## src/rtl/output_drain_buffer.sv

```systemverilog
// Output drain buffer: queues three-word groups from the output data shifter and
// serialises them as single channel-tagged words on a valid/ready port.
module output_drain_buffer #(
  parameter int DATA_WIDTH         = 32,
  parameter int FIFO_DEPTH         = 4,
  parameter int OUTPUT_NB_CHANNELS = 64
) (
  input  logic                    clk,
  input  logic                    arst_in,
  input  logic                    in_valid,
  input  logic [31:0]             in_x,
  input  logic [31:0]             in_y,
  input  logic [31:0]             in_ch,
  input  logic [3*DATA_WIDTH-1:0] in_data,
  output logic                    out_valid,
  input  logic                    out_ready,
  output logic [DATA_WIDTH-1:0]   out_data,
  output logic [31:0]             out_x,
  output logic [31:0]             out_y,
  output logic [31:0]             out_ch,
  output logic                    almost_full,
  output logic                    empty,
  output logic                    overflow
);

  localparam int PTR_W = $clog2(FIFO_DEPTH);
  localparam logic [PTR_W:0] DEPTH_C = (PTR_W+1)'(FIFO_DEPTH);
  localparam logic [PTR_W:0] AF_C    = (PTR_W+1)'(FIFO_DEPTH - 2);
  localparam logic [PTR_W:0] ONE_C   = {{PTR_W{1'b0}}, 1'b1};
  localparam logic [31:0]    NB_CH_C = 32'(OUTPUT_NB_CHANNELS);

  typedef struct packed {
    logic [31:0]             x;
    logic [31:0]             y;
    logic [31:0]             ch;
    logic [3*DATA_WIDTH-1:0] data;
  } entry_t;

  typedef enum logic {
    IDLE = 1'b0,
    EMIT = 1'b1
  } state_t;

  entry_t                mem_r [FIFO_DEPTH];
  logic [PTR_W:0]        wr_ptr_r;
  logic [PTR_W:0]        rd_ptr_r;
  logic [1:0]            idx_r;
  logic                  overflow_r;
  state_t                state_r;
  state_t                state_s;

  entry_t                head_s;
  logic [PTR_W:0]        count_s;
  logic                  full_s;
  logic [31:0]           word_ch_s;
  logic                  in_range_s;
  logic [DATA_WIDTH-1:0] word_s;
  logic                  step_s;
  logic                  retire_s;
  logic                  push_s;

  assign head_s     = mem_r[rd_ptr_r[PTR_W-1:0]];
  assign count_s    = wr_ptr_r - rd_ptr_r;
  assign full_s     = (count_s == DEPTH_C);
  assign word_ch_s  = head_s.ch + {30'd0, idx_r};
  assign in_range_s = (word_ch_s < NB_CH_C);

  // A step consumes the current word, either by handshake or by skipping an
  // out-of-range channel; the third step retires the group and frees its slot,
  // which is what lets a push into a full FIFO be accepted in the same cycle.
  assign step_s   = (state_r == EMIT) && (!in_range_s || out_ready);
  assign retire_s = step_s && (idx_r == 2'd2);
  assign push_s   = in_valid && (!full_s || retire_s);

  always_comb begin
    word_s = '0;
    case (idx_r)
      2'd0:    word_s = head_s.data[0 +: DATA_WIDTH];
      2'd1:    word_s = head_s.data[DATA_WIDTH +: DATA_WIDTH];
      2'd2:    word_s = head_s.data[2*DATA_WIDTH +: DATA_WIDTH];
      default: word_s = '0;
    endcase
  end

  always_comb begin
    state_s = state_r;
    case (state_r)
      IDLE: begin
        if ((count_s != '0) || push_s) begin
          state_s = EMIT;
        end else begin
          state_s = IDLE;
        end
      end
      EMIT: begin
        if (retire_s && (count_s == ONE_C) && !push_s) begin
          state_s = IDLE;
        end else begin
          state_s = EMIT;
        end
      end
      default: state_s = IDLE;
    endcase
  end

  always_ff @(posedge clk or posedge arst_in) begin
    if (arst_in) begin
      wr_ptr_r   <= '0;
      rd_ptr_r   <= '0;
      idx_r      <= 2'd0;
      overflow_r <= 1'b0;
      state_r    <= IDLE;
    end else begin
      state_r <= state_s;
      if (push_s) begin
        wr_ptr_r <= wr_ptr_r + ONE_C;
      end
      if (retire_s) begin
        rd_ptr_r <= rd_ptr_r + ONE_C;
      end
      if (step_s) begin
        idx_r <= (idx_r == 2'd2) ? 2'd0 : idx_r + 2'd1;
      end
      if (in_valid && !push_s) begin
        overflow_r <= 1'b1;
      end
    end
  end

  // Payload storage carries no reset; nothing is observable until a push fills it.
  always_ff @(posedge clk) begin
    if (push_s) begin
      mem_r[wr_ptr_r[PTR_W-1:0]] <= '{x: in_x, y: in_y, ch: in_ch, data: in_data};
    end
  end

  always_comb begin
    out_valid = (state_r == EMIT) && in_range_s;
    if (out_valid) begin
      out_data = word_s;
      out_x    = head_s.x;
      out_y    = head_s.y;
      out_ch   = word_ch_s;
    end else begin
      out_data = '0;
      out_x    = 32'd0;
      out_y    = 32'd0;
      out_ch   = 32'd0;
    end
  end

  assign almost_full = (count_s >= AF_C);
  assign empty       = (count_s == '0) && (state_r == IDLE);
  assign overflow    = overflow_r;

endmodule

```

## config.mk

```make
export PLATFORM = ihp-sg13g2
export DESIGN_NAME = output_drain_buffer
export DESIGN_NICKNAME = d
export VERILOG_FILES = /design/src/rtl/output_drain_buffer.sv
export SDC_FILE = /design/constraint.sdc
export NUM_CORES = 1
export LEC_CHECK = 0
export BUFFER_PORTS_ARGS = -buffer_cell sg13g2_buf_1
export CAP_MARGIN = 20
export CELL_PAD_IN_SITES_DETAIL_PLACEMENT = 0
export CELL_PAD_IN_SITES_GLOBAL_PLACEMENT = 1
export CORE_MARGIN = 22
export CORE_UTILIZATION = 52
export DETAILED_ROUTE_END_ITERATION = 12
export PLACE_DENSITY_LB_ADDON = 0.3
export SYNTH_ARGS = -nofsm -noshare
export SYNTH_HDL_FRONTEND = slang
export SYNTH_SLANG_ARGS = --single-unit
export TNS_END_PERCENT = 100
```

## constraint.sdc

```tcl
create_clock -name clk -period 4.4 [get_ports clk]
set_clock_uncertainty 0.05 [all_clocks]
set_input_delay 0.88 -clock clk [delete_from_list [all_inputs] [get_ports clk]]
set_output_delay 0.88 -clock clk [all_outputs]
set_load 0.1 [all_outputs]
```

* After elaboration in Yosys (flattened, before gate mapping)
Memory sizes are Yosys's and may differ from the RTL's. Index checks and enable logic that the tools add are counted.
Word-level totals: register bits after elaboration 10, bits in writable memories 768, input port bits 196, output and inout port bits 132, word-level logic and storage cells 46, memories kept 1
Operators by class: $add $sub $neg 5, magnitude comparators 2, equal/unequal tests 4, mux-type cells 11, bitwise logic cells 1, reductions and logical operators 17
Memory list:
- mem_r | words 4, bits a word 192, rd ports 1, clocked after Yosys merged registers in 0, write ports 1, RTL line 44 | entry_t mem_r [FIFO_DEPTH];
Operator list (count):
- 32-bit 2-to-1 mux | 4
- 32-bit case mux with 3 select lines | 1
- 32-bit by 2-bit adder with 32-bit output | 1
- 32-bit by 7-bit < comparator with 1-bit output (second input constant) | 1
- 1-bit logical AND | 8
- 3-bit by 1-bit adder with 3-bit output (second input constant) | 2
- 1-bit 2-to-1 mux | 4
- 3-bit by 1-bit == test with 1-bit output (second input constant) | 1
- 3-bit == test (second input constant) | 1
- 3-bit by 2-bit >= comparator with 1-bit output (second input constant) | 1
- 1-bit logical NOT | 3
- 3-bit logical NOT | 1
- 1-bit logical OR | 3
- 3-bit nonzero test | 1
- 3-bit subtractor | 1
- 2-bit by 1-bit adder with 2-bit output (second input constant) | 1
- 2-bit by 1-bit == test with 1-bit output (second input constant) | 1
- 2-bit == test (second input constant) | 1
- 2-bit logical NOT | 1
- 2-bit 2-to-1 mux | 1
- 1-bit case mux with 2 select lines | 1
- 1-bit NOT | 1

* Logic depth before layout (Yosys ltp)
Gate-level depths: netlist (run 1). An unclocked memory read counts as a cell.
depth in word-level cells 13, mapped depth 17, mapped depth without buffers 7

* Worst setup path before layout (run 1)
OpenSTA, ideal clock, no wires.
kind reg-to-output, start register rd_ptr_r[0], end output port out_ch[1], arrival 2.260 ns, data required time 3.470 ns, path slack 1.210 ns, stages on the path, launching flop included 16, path buffers 8, path through dfrbpq_1 buf_8 buf_16 buf_8 buf_4 mux4_1 nor4_1 nand3_1 nor2_1 buf_2 mux2_1 nand2_1 buf_1 buf_2 buf_2 nor2_1
Between the ends: cells in the longest elaborated chain, start to end 5
Ends and longest elaborated chain:
- start, declared | RTL line 46 | logic [PTR_W:0] rd_ptr_r;
- start signal, assigned | RTL line 119 | rd_ptr_r <= rd_ptr_r + ONE_C;
- memory read 4 x 192 bit (*)
- 32-bit by 2-bit adder with 32-bit output (*) | RTL line 65 | assign word_ch_s = head_s.ch + {30'd0, idx_r};
- 32-bit by 7-bit < comparator with 1-bit output | RTL line 66 | assign in_range_s = (word_ch_s < NB_CH_C);
- 1-bit logical AND | RTL line 138 | out_valid = (state_r == EMIT) && in_range_s;
- 32-bit 2-to-1 mux (*) | RTL line 139 | if (out_valid) begin
- end, declared | RTL line 20 | output logic [31:0] out_ch,
Mark *: on every way between the ends. The rest lies on a longest branch, timed or not.

* Worst setup path after layout (run 1)
start register rd_ptr_r[0], end output port out_x[23]
Between the ends: cells in the longest elaborated chain, start to end 5
Ends and longest elaborated chain:
- memory read 4 x 192 bit (*)
- 32-bit by 2-bit adder with 32-bit output | RTL line 65
- 32-bit by 7-bit < comparator with 1-bit output | RTL line 66
- 1-bit logical AND | RTL line 138
- 32-bit 2-to-1 mux (*) | RTL line 139
- end, declared | RTL line 18 | output logic [31:0] out_x,
Marks and branches as above.

==> Implementation_results.wiki, run 1 <==
{| class="wikitable"
! Metric !! Value
|-
| Cell Area, Synth || 0.0756 mm2
|-
| Part of the Yosys area used for sequential elements || approximately half
|-
| Clock tree buffer depth || 3
|-
| Final HPWL DP || 141,000 um
|-
| Setup repair after global routing missed its margin || no
|-
| Number of storage elements in the synthesis netlist || 778
|-
| Clock tree from TritonCTS || built
|-
| Drt drc || 0
|-
| Clock sink count || 778
|-
| Highest ir drop seen on vdd || between 20 and 25 mV
|-
| Full die area || about 0.18 mm2
|-
| Metal4 WL || between 6000 and 7000 um
|-
| Setup slack at placement || 413 ps
|-
| Leading cell types by total area after synthesis || sg13g2_dfrbpq_1 50%, sg13g2_o21ai_1 14%, sg13g2_mux4_1 9.6%, sg13g2_nand3b_1 6.5%, sg13g2_nand2_1 5.6%
|-
| Total CTS buffers || between 100 and 150
|-
| Metal2 wire length || ~90,000 um
|-
| Max Cap Violations || 0
|-
| Average size of a mapped cell || 18.8 um2
|-
| Slew at the pin closest to its max-slew limit || roughly 1200 ps
|-
| Data arrival time of the worst path || 3100 ps
|-
| Hold crit path type || reg -> reg
|-
| Detailed-route via count || 33,500
|-
| Tap cells || 0
|-
| Violated checks || fanout limit
|-
| Required @ worst endpoint || 3470 ps
|-
| Launching element type of the critical path || flop
|-
| Metal3 WL || 82,000 um
|-
| RD Place Congestion || around 0.53
|-
| Drt pass-1 iters || 5
|-
| Die Span Y || approximately 430 um
|-
| Initial core utilization || roughly 53%
|-
| WS Path Type || reg -> out
|-
| Number of max-fanout violations in the final report || 1
|-
| Diode count || 0
|-
| Antenna-violating nets left || 0
|-
| Relative max-transition margin || 52.7%
|-
| Count of final max-slew check failures || 0
|-
| Type of element capturing the critical path || primary output
|-
| Time the worst path needs with I/O delays and setup || 4030 ps
|-
| Maximum net fanout on the critical path || 8
|-
| Largest net degree at the start of global routing || 17
|-
| Final critical-path share of the clock period || 91.5%
|-
| Power density over cell area || 350 mW/mm2
|-
| Total number of placement rows || 100
|-
| Clock slew seen by the registers of the worst setup and hold paths || 20 ps
|-
| Layout Area Growth over Synthesis || 18.9%
|-
| Setup slack after layout || approximately 370 ps
|-
| Hold Fails Final Rpt || 0
|-
| Share of Yosys cell area claimed by the top area cell type || between 50% and 60%
|-
| Total leakage power || 3950 nW
|-
| Number of ports placed on the die boundary || roughly 330
|-
| Max H-tree Level || 4
|-
| Gr usage total || 12.4%
|-
| Wire length of the first global-routing pass || 264,000 um
|-
| Clk Latency, worst-skew pair || ~360 ps
|-
| Overflow left after global routing || 0
|-
| Sum of negative setup slack || 0 ps
|-
| Most used DFF post-synth || sg13g2_dfrbpq_1
|-
| Warnings from Yosys || 1
|-
| Run status || complete, but fails checks
|-
| Layout cell share with drive strength beyond 1 || 5.01%
|-
| Total of fill cells in the finished design || 7,289
|-
| Post-detailed-route wirelength per cell || 32.8 um
|-
| Via count of the first global-routing pass || about 35,000
|-
| Synth area leader || sg13g2_dfrbpq_1
|-
| Core Footprint || 0.144 mm2
|-
| Distinct cells, synth || 36
|-
| Synthesized instance count || 4,017
|-
| Fin nets || between 5,000 and 6,000
|-
| Buffer cell driving the clock tree root || sg13g2_buf_16
|-
| Detail-routed via count per cell || a little over 6
|-
| Final-report setup violation count || 0
|-
| Number of antenna violations at the first check in global routing || 2
|-
| # port buffers || 301
|-
| Total detailed-routing wirelength || 178,000 um
|-
| First-iteration detailed-routing DRC count || 1,977
|-
| Peak Freq || 248 MHz
|-
| Width of the die || 425 um
|}
[registers in the layout, summed over array words and instances (netlist names)]
register / flops
mem_r: 768
rd_ptr_r: 3
wr_ptr_r: 3
idx_r: 2
overflow: 1
state_r: 1
[cell usage in the layout (no fill, tap or decap), types with 2 or more instances in the layout]
| cell | count |
|---|---|
| sg13g2_and3_1 | 3 |
| sg13g2_nand2_1 | 587 |
| sg13g2_inv_1 | 4 |
| sg13g2_xor2_1 | 4 |
| sg13g2_mux2_1 | 37 |
| sg13g2_a22oi_1 | 35 |
| sg13g2_tielo | 26 |
| sg13g2_and2_2 | 2 |
| sg13g2_and2_1 | 197 |
| sg13g2_nand3_1 | 6 |
| sg13g2_xnor2_1 | 12 |
| sg13g2_tiehi | 768 |
| sg13g2_buf_8 | 103 |
| sg13g2_nor2_1 | 50 |
| sg13g2_nor4_1 | 7 |
| sg13g2_a221oi_1 | 7 |
| sg13g2_nor2b_1 | 70 |
| sg13g2_nand4_1 | 10 |
| sg13g2_buf_1 | 800 |
| sg13g2_buf_4 | 3 |
| sg13g2_nand3b_1 | 385 |
| sg13g2_buf_16 | 130 |
| sg13g2_o21ai_1 | 1158 |
| sg13g2_buf_2 | 29 |
| sg13g2_dfrbpq_1 | 778 |
| sg13g2_mux4_1 | 191 |
[worst paths after layout]
path	startpoint	endpoint	slack, ps	cells after the start
max in group asynchronous	arst_in	idx_r[0]	3230	3
worst max register to register	rd_ptr_r[0]	mem_r[2][191]	420	13
min in group asynchronous	arst_in	rd_ptr_r[1]	760	2
worst max-delay path	rd_ptr_r[0]	out_x[23]	370	15
worst min register to register	mem_r[3][90]	mem_r[3][90]	240	2
worst min-delay path	mem_r[3][90]	mem_r[3][90]	240	2
[Yosys cell counts, types with 35 or more instances]
master / count
sg13g2_o21ai_1: 1158
sg13g2_dfrbpq_1: 778
sg13g2_nand2_1: 587
sg13g2_nand3b_1: 385
sg13g2_buf_1: 260
sg13g2_and2_1: 197
sg13g2_mux4_1: 191
sg13g2_buf_2: 103
sg13g2_nor2b_1: 70
sg13g2_buf_8: 52
sg13g2_nor2_1: 50
sg13g2_buf_16: 37
sg13g2_mux2_1: 37
sg13g2_a22oi_1: 35
[critical path: stages (launching register included)]
cell and delay (ps):
sg13g2_dfrbpq_1 190, sg13g2_buf_2 190, sg13g2_buf_1 140, sg13g2_buf_1 290
sg13g2_mux2_1 230, sg13g2_a221oi_1 150, sg13g2_nor4_2 340, sg13g2_nand2_1 130
sg13g2_mux2_1 160, sg13g2_nand2_1 50, sg13g2_buf_2 200, sg13g2_buf_1 150
sg13g2_buf_1 120, sg13g2_buf_1 130, sg13g2_nor2b_1 120, sg13g2_buf_8 140
[layout make-up]
class                           instances  area [um2]  area share, %
Multi-Input combinational cell       2771       31500           35.1
Tie cell                              794        5760           6.41
Inverter                                4        21.8         0.0242
Sequential cell                       778       38100           42.4
Timing Repair Buffer                  935        8540           9.50
Clock buffer                          130        5900           6.56
[what timing repair did]
item / in CTS / in global routing
resized for setup: 0 / 1
endpoints found under the setup margin: 0 / 10
setup buffers: 0 / 0
hold buffers: 0 / 0
[report_power, final]
| part | switching [W] | total (W) | internal (W) |
|---|---|---|---|
| combinational | 0.00525 | 0.00969 | 0.00444 |
| sequential | 0.00123 | 0.0153 | 0.0141 |
| clock | 0.00219 | 0.00647 | 0.00428 |
| total | 0.00867 | 0.0315 | 0.0228 |
[per-stage QoR]
stage | hold slack, ps | area, um2 | utilization [%] | std cells | power (W)
2_1_floorplan | 218 | 81300 | - | 4809 | 0.0225
6_report | 239 | 89900 | 62.5 | 5412 | 0.0315
4_1_cts | 240 | 89900 | 62.5 | 5412 | 0.0314
5_1_grt | 252 | 89900 | 62.5 | 5412 | 0.0328
3_5_place_dp | 233 | 84000 | 58.4 | 5282 | 0.0249
3_3_place_gp | 229 | 84000 | 58.4 | 5282 | 0.0247
[layer usage]
layer | part of all wire (%) | up-vias | track usage (%)
Metal1 | - | 17000 | -
Metal2 | 50 | 15700 | 29.4
Metal3 | 46 | 831 | 20.7
Metal4 | 3.4 | 25 | 0.292
Metal5 | 0.25 | - | 0.0817
[logic make-up after synthesis]
group | count (synthesis) | share of synthesized area, %
AO/OA/AOI/OAI | 1203 | 14.6
XOR/XNOR | 16 | 0.307
buffers and inverters | 466 | 7.80
flip-flops | 778 | 50.4
multiplexers | 229 | 10.5
other | 2 | 0.0192
AND/OR/NAND/NOR | 1323 | 16.3
No activity file was read; power rests on OpenSTA's default activity.
==> inputs of run 2 (changes only) <==
--- a/config.mk
+++ b/config.mk
@@ -11,8 +11,10 @@
 export CELL_PAD_IN_SITES_GLOBAL_PLACEMENT = 1
 export CORE_MARGIN = 22
 export CORE_UTILIZATION = 52
+export CTS_CLUSTER_DIAMETER = 120
 export DETAILED_ROUTE_END_ITERATION = 12
-export PLACE_DENSITY_LB_ADDON = 0.3
+export GPL_TIMING_DRIVEN = 0
+export PLACE_DENSITY_LB_ADDON = 0.05
 export SYNTH_ARGS = -nofsm -noshare
 export SYNTH_HDL_FRONTEND = slang
 export SYNTH_SLANG_ARGS = --single-unit
==> run 2 against run 1 <==
Compared with the run above:
- the run still ends with fanout limit unresolved
- sequential cell count unchanged
- critical path depth grew 1
- clock power is 0.8% higher
- first-iteration DRC count grew 19%
- non-clock buffer count up 228
- highest routed layer unchanged
==> Implementation_results.wiki, run 2 (same netlist as run 1, synthesis figures left out) <==
{| class="wikitable"
! Metric !! Value
|-
| Run status || complete, but fails checks
|-
| Violated checks || fanout limit
|-
| Largest stage delay, worst path || 350 ps
|-
| Clk Latency, worst-skew pair || roughly 360 ps
|-
| Worst reg2reg startpoint || rd_ptr_r[0]
|-
| Type of element capturing the critical path || primary output
|-
| Worst min-delay path startpoint || mem_r[3][82]
|-
| Maximum net fanout on the critical path || 8
|-
| Clock tree from TritonCTS || built
|-
| Layout cell share with drive strength beyond 1 || 8.39%
|-
| R2R Path End || mem_r[1][183]
|-
| Highest ir drop seen on vdd || approximately 7.8 mV
|-
| Drt pass-1 iters || 8
|-
| Total instance count after detailed placement || approximately 5,500
|-
| RD Place Congestion || around 0.53
|-
| Gr usage total || 14.8%
|-
| Cell with the biggest individual delay on the critical path || sg13g2_mux4_1
|-
| Max H-tree Level || 4
|-
| Clock slew seen by the registers of the worst setup and hold paths || 30 ps
|-
| Total number of placement rows || 100
|-
| Overflow left after global routing || 0
|-
| End point of the most critical hold path || mem_r[3][82]
|-
| Hold crit path type || reg -> reg
|-
| First-iteration detailed-routing DRC count || between 2,000 and 2,500
|-
| Peak Freq || 238 MHz
|-
| Antenna-violating nets left || 0
|-
| Setup slack at placement || -1550 ps
|-
| Largest net degree at the start of global routing || 17
|-
| Final HPWL DP || between 150,000 and 200,000 um
|-
| Launching element type of the critical path || flop
|-
| Via count of the first global-routing pass || between 30,000 and 40,000
|-
| Total CTS buffers || 115
|-
| Slew at the pin closest to its max-slew limit || 739 ps
|-
| Required @ worst endpoint || 3470 ps
|-
| Buffer cell driving the clock tree root || sg13g2_buf_16
|-
| Final-report setup violation count || 0
|-
| Number of ports placed on the die boundary || 328
|-
| Fin nets || 5,823
|-
| Detailed-route via count || 35,700
|-
| Buffers & Inverters on Critical Path || 13
|-
| Power density over cell area || 355 mW/mm2
|-
| Data arrival time of the worst path || 3280 ps
|-
| Die Span Y || about 430 um
|-
| Drt drc || 0
|-
| Final critical-path share of the clock period || a little over nine tenths
|-
| Width of the die || 425 um
|-
| Worst reg2reg setup slack || 440 ps
|-
| Clock sink count || 778
|-
| Clock tree buffer depth || 3
|-
| Diode count || 0
|-
| Number of max-fanout violations in the final report || 1
|-
| Relative max-transition margin || 70.5%
|-
| Cell family contributing the most delay on the critical path || buffers and inverters
|-
| Number of cells on the worst reg-to-reg path || 24
|-
| Sequence of cells on the critical path || buf_8, buf_16, buf_4, buf_8, buf_8, buf_4, buf_8, buf_2, buf_2, buf_4, buf_1, buf_2, mux4_1, a22oi_1, nor2_1, buf_2
|-
| Time the worst path needs with I/O delays and setup || between 4000 and 5000 ps
|-
| Max reg flops || between 700 and 800
|-
| Post-detailed-route wirelength per cell || 37.8 um
|-
| Count of final max-slew check failures || 0
|-
| Total leakage power || about 3800 nW
|-
| Layout Area Growth over Synthesis || 23.6%
|-
| Full die area || between 0.15 and 0.2 mm2
|-
| Final standard cell count with taps included and fillers excluded || 5,640
|-
| Tap cells || 0
|-
| # port buffers || 300
|-
| Hold Fails Final Rpt || 0
|-
| Total detailed-routing wirelength || about 210,000 um
|-
| Highest-count cells in the layout ignoring fill and taps || 1,158 x sg13g2_o21ai_1, 844 x sg13g2_buf_1, 778 x sg13g2_dfrbpq_1, 768 x sg13g2_tiehi, 587 x sg13g2_nand2_1
|-
| Setup slack after layout || roughly 190 ps
|-
| Detail-routed via count per cell || between 6 and 7
|-
| Total Power || 0.0332 W
|-
| Most common library cell in the layout ignoring fill and taps || sg13g2_o21ai_1
|-
| Depth of the worst hold-timing path || 2
|-
| Number of antenna violations at the first check in global routing || 3
|-
| Initial core utilization || ~53%
|-
| Total of fill cells in the finished design || just over 7,000
|-
| Max Cap Violations || 0
|-
| Wire length of the first global-routing pass || 302,000 um
|-
| Core Footprint || 0.144 mm2
|-
| WS Path Type || reg -> out
|-
| Setup repair after global routing missed its margin || no
|}
-- run 2: cell count changes in the layout (fill, tap and decap cells not counted), sizes merged --
cell	delta
buf	+228
-- run 2: through the flow --
step | area (um2) | setup TNS, ps | hold WS [ps] | utilization, %
after floorplan | 81300 | 0 | 218 | -
after global placement | 83500 | 0 | 230 | 58.0
after detailed placement | 86400 | -158690 | 233 | 60.0
after CTS | 92800 | 0 | 242 | 64.5
after global routing | 93400 | 0 | 249 | 64.9
final | 93400 | 0 | 240 | 64.9
-- run 2: how the worst max path moves through the flow --
stage                      from      endpoint  depth (start not counted)
floorplan           rd_ptr_r[0]     out_ch[1]                         15
global placement    rd_ptr_r[0]  out_data[28]                         11
detailed placement  rd_ptr_r[0]  out_data[30]                         16
CTS                 rd_ptr_r[0]      out_y[4]                         20
global route        rd_ptr_r[0]   out_data[3]                         19
finish              rd_ptr_r[0]  out_data[26]                         16
-- run 2: final cells by class --
class,count,area [um2],share of cell area (%)
Inverter,4,21.8,0.0233
Multi-Input combinational cell,2771,31600,33.9
Clock buffer,130,5900,6.32
Timing Repair Buffer,701,6040,6.47
Buffer,462,5910,6.33
Sequential cell,778,38100,40.8
Tie cell,794,5760,6.17
-- run 2: timing repair --
item	4_1_cts	5_1_grt
setup buffers	1	2
resized for setup	165	84
pin swaps	0	1
endpoints found under the setup margin	332	103
hold buffers	0	0
-- run 2: per-layer routing --
| layer | share of wire (%) | up-vias | track usage (%) | wire [um] |
|---|---|---|---|---|
| Metal4 | 5.4 | 70 | 1.01 | 11500 |
| Metal1 | - | 17500 | - | - |
| Metal3 | 47 | 1308 | 25.2 | 99900 |
| Metal2 | 47 | 16900 | 33.6 | 101000 |
| Metal5 | 0.69 | - | 0.243 | 1470 |
-- run 2: power by group --
part | switching (W) | total (W) | internal [W]
registers | 0.00106 | 0.0151 | 0.0141
logic | 0.00629 | 0.0115 | 0.00523
clock network | 0.00223 | 0.00652 | 0.00428
-- run 2: worst reg2reg max path: stages (launching register included) --
cell	delay, ps
sg13g2_dfrbpq_1	190
sg13g2_buf_8	90
sg13g2_buf_16	70
sg13g2_buf_4	170
sg13g2_buf_8	130
sg13g2_buf_8	110
sg13g2_buf_4	130
sg13g2_buf_8	110
sg13g2_mux4_1	280
sg13g2_buf_1	90
sg13g2_nand4_1	60
sg13g2_nor4_2	50
sg13g2_buf_2	90
sg13g2_buf_1	140
sg13g2_a221oi_1	160
sg13g2_buf_2	140
sg13g2_buf_8	80
sg13g2_buf_1	180
sg13g2_and2_2	180
sg13g2_buf_16	100
sg13g2_buf_16	70
sg13g2_buf_1	560
sg13g2_buf_16	230
sg13g2_buf_1	230
sg13g2_o21ai_1	140
==> inputs of run 3 (changes only) <==
--- a/config.mk
+++ b/config.mk
@@ -10,11 +10,12 @@
 export CELL_PAD_IN_SITES_DETAIL_PLACEMENT = 0
 export CELL_PAD_IN_SITES_GLOBAL_PLACEMENT = 1
 export CORE_MARGIN = 22
-export CORE_UTILIZATION = 52
+export CORE_UTILIZATION = 45
 export CTS_CLUSTER_DIAMETER = 120
 export DETAILED_ROUTE_END_ITERATION = 12
 export GPL_TIMING_DRIVEN = 0
 export PLACE_DENSITY_LB_ADDON = 0.05
+export REMOVE_ABC_BUFFERS = 1
 export SYNTH_ARGS = -nofsm -noshare
 export SYNTH_HDL_FRONTEND = slang
 export SYNTH_SLANG_ARGS = --single-unit
==> constraint.sdc (replaced) <==
create_clock -name clk -period 3.5 [get_ports clk]
set_clock_uncertainty 0.05 [all_clocks]
set_input_delay 0.7 -clock clk [delete_from_list [all_inputs] [get_ports clk]]
set_output_delay 0.7 -clock clk [all_outputs]
set_load 0.1 [all_outputs]
==> run 3 against run 2 <==
Compared with the run above:
- the run still ends with fanout limit unresolved
- wire length increased by 1.6%
- clock power increased by 27%
- critical path depth decreased by 1
- combinational power increased by 17%
- sequential cell count unchanged
- final cell count decreased by 3.0%
- final area decreased by 2.5%
- utilization decreased by 10 points
- count of clock-buffer cells in the layout unchanged
- sequential power increased by 26%
- total power increased by 23%
- first-iteration DRC count increased by 0.43%
- critical endpoint is now mem_r[3][168]
- largest cell class unchanged
- largest power group unchanged
==> Implementation_results.wiki, run 3 (same netlist as run 1, synthesis figures left out) <==
{| class="wikitable"
! Metric !! Value
|-
| First-iteration detailed-routing DRC count || 2,354
|-
| Detailed-route via count || 35,200
|-
| Clock sink count || 778
|-
| Cell-internal power || 0.0291 W
|-
| Gr usage total || about an eighth
|-
| Multi-input logic area || 0.0318 mm2
|-
| Detail-routed via count per cell || 6.44
|-
| Total leakage power || 5320 nW
|-
| Via count of the first global-routing pass || 36,100
|-
| Setup repair after global routing missed its margin || yes
|-
| Clock tree buffer depth || 3
|-
| Worst reg2reg setup slack || around 190 ps
|-
| Routing usage on Metal4 || 0.471%
|-
| Buffer cell driving the clock tree root || sg13g2_buf_16
|-
| Post-detailed-route wirelength per cell || a little under 40 um
|-
| Total number of placement rows || 108
|-
| Global routing Metal3 resource utilization || 22.5%
|-
| RD Place Congestion || 0.516
|-
| Antenna-violating nets left || 0
|-
| Wire length of the first global-routing pass || 306,000 um
|-
| Total detailed-routing wirelength || about 220,000 um
|-
| # port buffers || 301
|-
| Crit path capture || mem_r[3][168]
|-
| Proportion of total power due to net switching || 28.6%
|-
| Worst reg2reg startpoint || rd_ptr_r[0]
|-
| Storage element area || between 0.03 and 0.04 mm2
|-
| Share of total power in the clock network || roughly 20%
|-
| R2R Path End || mem_r[1][115]
|-
| Type of element capturing the critical path || flop
|-
| Number of antenna violations at the first check in global routing || 4
|-
| Number of cells on the worst reg-to-reg path || 16
|-
| Layout Area Growth over Synthesis || 20.5%
|-
| Hold-fix buffer count after cts || 0
|-
| Post-Route Hold Slack || 240 ps
|-
| Layout cell share with drive strength beyond 1 || between 6 and 7%
|-
| Count of final max-slew check failures || 0
|-
| Comb power frac || between 30% and 40%
|-
| Hold crit path type || reg -> reg
|-
| Final HPWL DP || 158,000 um
|-
| Final-report setup violation count || 0
|-
| Launching element type of the critical path || primary input
|-
| Most common library cell in the layout ignoring fill and taps || sg13g2_o21ai_1
|-
| Fin nets || 5,651
|-
| Core Footprint || about 0.17 mm2
|-
| Full die area || 0.206 mm2
|-
| Clock slew seen by the registers of the worst setup and hold paths || 30 ps
|-
| Overflow left after global routing || 0
|-
| Highest-count cells in the layout ignoring fill and taps || 1,158 x sg13g2_o21ai_1, 822 x sg13g2_buf_1, 776 x sg13g2_dfrbpq_1, 768 x sg13g2_tiehi, 586 x sg13g2_nand2_1
|-
| Violated checks || fanout limit
|-
| Slew at the pin closest to its max-slew limit || 511 ps
|-
| Max Cap Violations || 0
|-
| Start point of the critical path || in_valid
|-
| Drt pass-1 iters || 5
|-
| Sequential fraction of design power || 46.7%
|-
| Metal2 Use GR || 30.6%
|-
| Width of the die || ~450 um
|-
| Total of fill cells in the finished design || 9,181
|-
| Drt drc || 0
|-
| WS Path Type || in -> reg
|-
| Diode count || 0
|-
| Initial core utilization || 45.2%
|-
| Clk Latency, worst-skew pair || ~360 ps
|-
| Max H-tree Level || 4
|-
| Run status || complete, but fails checks
|-
| Utilization after layout || 54.5%
|-
| Hold Fails Final Rpt || 0
|-
| Die Span Y || 454 um
|-
| Tap cells || 0
|-
| Required @ worst endpoint || 3680 ps
|-
| Clock tree from TritonCTS || built
|-
| Data arrival time of the worst path || 3520 ps
|-
| Relative max-transition margin || 79.6%
|-
| Max reg flops || 768
|-
| Maximum net fanout on the critical path || 8
|-
| Highest ir drop seen on vdd || about 12 mV
|-
| Peak-usage layer in the global routing report || Metal2
|-
| Final critical-path share of the clock period || between 90% and 100%
|-
| Power density over cell area || 447 mW/mm2
|-
| Total CTS buffers || roughly 120
|-
| Time the worst path needs with I/O delays and setup || around 3300 ps
|-
| Number of ports placed on the die boundary || 328
|-
| Peak Freq || 299 MHz
|-
| Largest net degree at the start of global routing || 17
|-
| Switching component of the power || 0.0116 W
|-
| Number of max-fanout violations in the final report || 1
|}
-- run 3: cell types whose count changed in the layout (fill, tap and decap cells not counted), sizes merged --
cell,delta
buf,-172
-- run 3: stage by stage --
| stage | setup WS (ps) | cell area (um2) | TNS, ps | power, W | std cells |
|---|---|---|---|---|---|
| CTS | 1.62 | 90000 | 0 | 0.0403 | 5451 |
| floorplan | -10120 | 75400 | -8268110 | 0.0301 | 4347 |
| global route | -37.7 | 91000 | -163 | 0.0423 | 5468 |
| global placement | -22740 | 77600 | - | 0.0340 | 4648 |
| finish | 157 | 91000 | 0 | 0.0407 | 5468 |
| detailed placement | -1580 | 82500 | -498880 | 0.0319 | 5321 |
-- run 3: critical path, stage by stage --
cell,delay (ps)
sg13g2_buf_2,170
sg13g2_buf_1,220
sg13g2_buf_1,180
sg13g2_buf_1,190
sg13g2_buf_1,190
sg13g2_and3_1,150
sg13g2_nand2_1,50
sg13g2_buf_1,200
sg13g2_buf_1,250
sg13g2_buf_1,230
sg13g2_buf_1,270
sg13g2_buf_1,260
sg13g2_buf_1,250
sg13g2_nand2_1,110
sg13g2_o21ai_1,80
-- run 3: repair_timing --
action / CTS / global route
resized for setup: 362 / 103
endpoints found under the setup margin: 871 / 319
pin swaps: 15 / 12
setup buffers: 3 / 18
-- run 3: power by group through the flow --
| stage | clock network, W | registers [W] | logic, W |
|---|---|---|---|
| after floorplan | 0 | 0.0191 | 0.0109 |
| after detailed placement | 0 | 0.0191 | 0.0128 |
| after global routing | 0.00860 | 0.0192 | 0.0145 |
| final | 0.00825 | 0.0190 | 0.0135 |
| after CTS | 0.00826 | 0.0190 | 0.0131 |
| after global placement | 0 | 0.0200 | 0.0140 |
-- run 3: worst min path at each step --
stage | from | endpoint | slack (ps) | cells past startpoint
after floorplan | wr_ptr_r[2] | wr_ptr_r[2] | 220 | 1
after global placement | rd_ptr_r[2] | rd_ptr_r[2] | 230 | 1
after detailed placement | mem_r[0][177] | mem_r[0][177] | 240 | 2
after CTS | wr_ptr_r[0] | wr_ptr_r[0] | 240 | 1
after global routing | mem_r[0][45] | mem_r[0][45] | 250 | 2
final | mem_r[3][29] | mem_r[3][29] | 240 | 2
-- run 3: area by class of cell --
class,instances,area share (%)
repair buffers,991,10.4
inverters,4,0.0239
tie cells,794,6.33
multi-input cells,2771,34.9
flip-flops and latches,778,41.9
clock buffers,130,6.48
-- run 3: routing by layer --
metal	up-vias	wire length (um)
Metal1	17100	-
Metal2	17000	106000
Metal3	1071	102000
Metal4	29	8740
Metal5	-	180
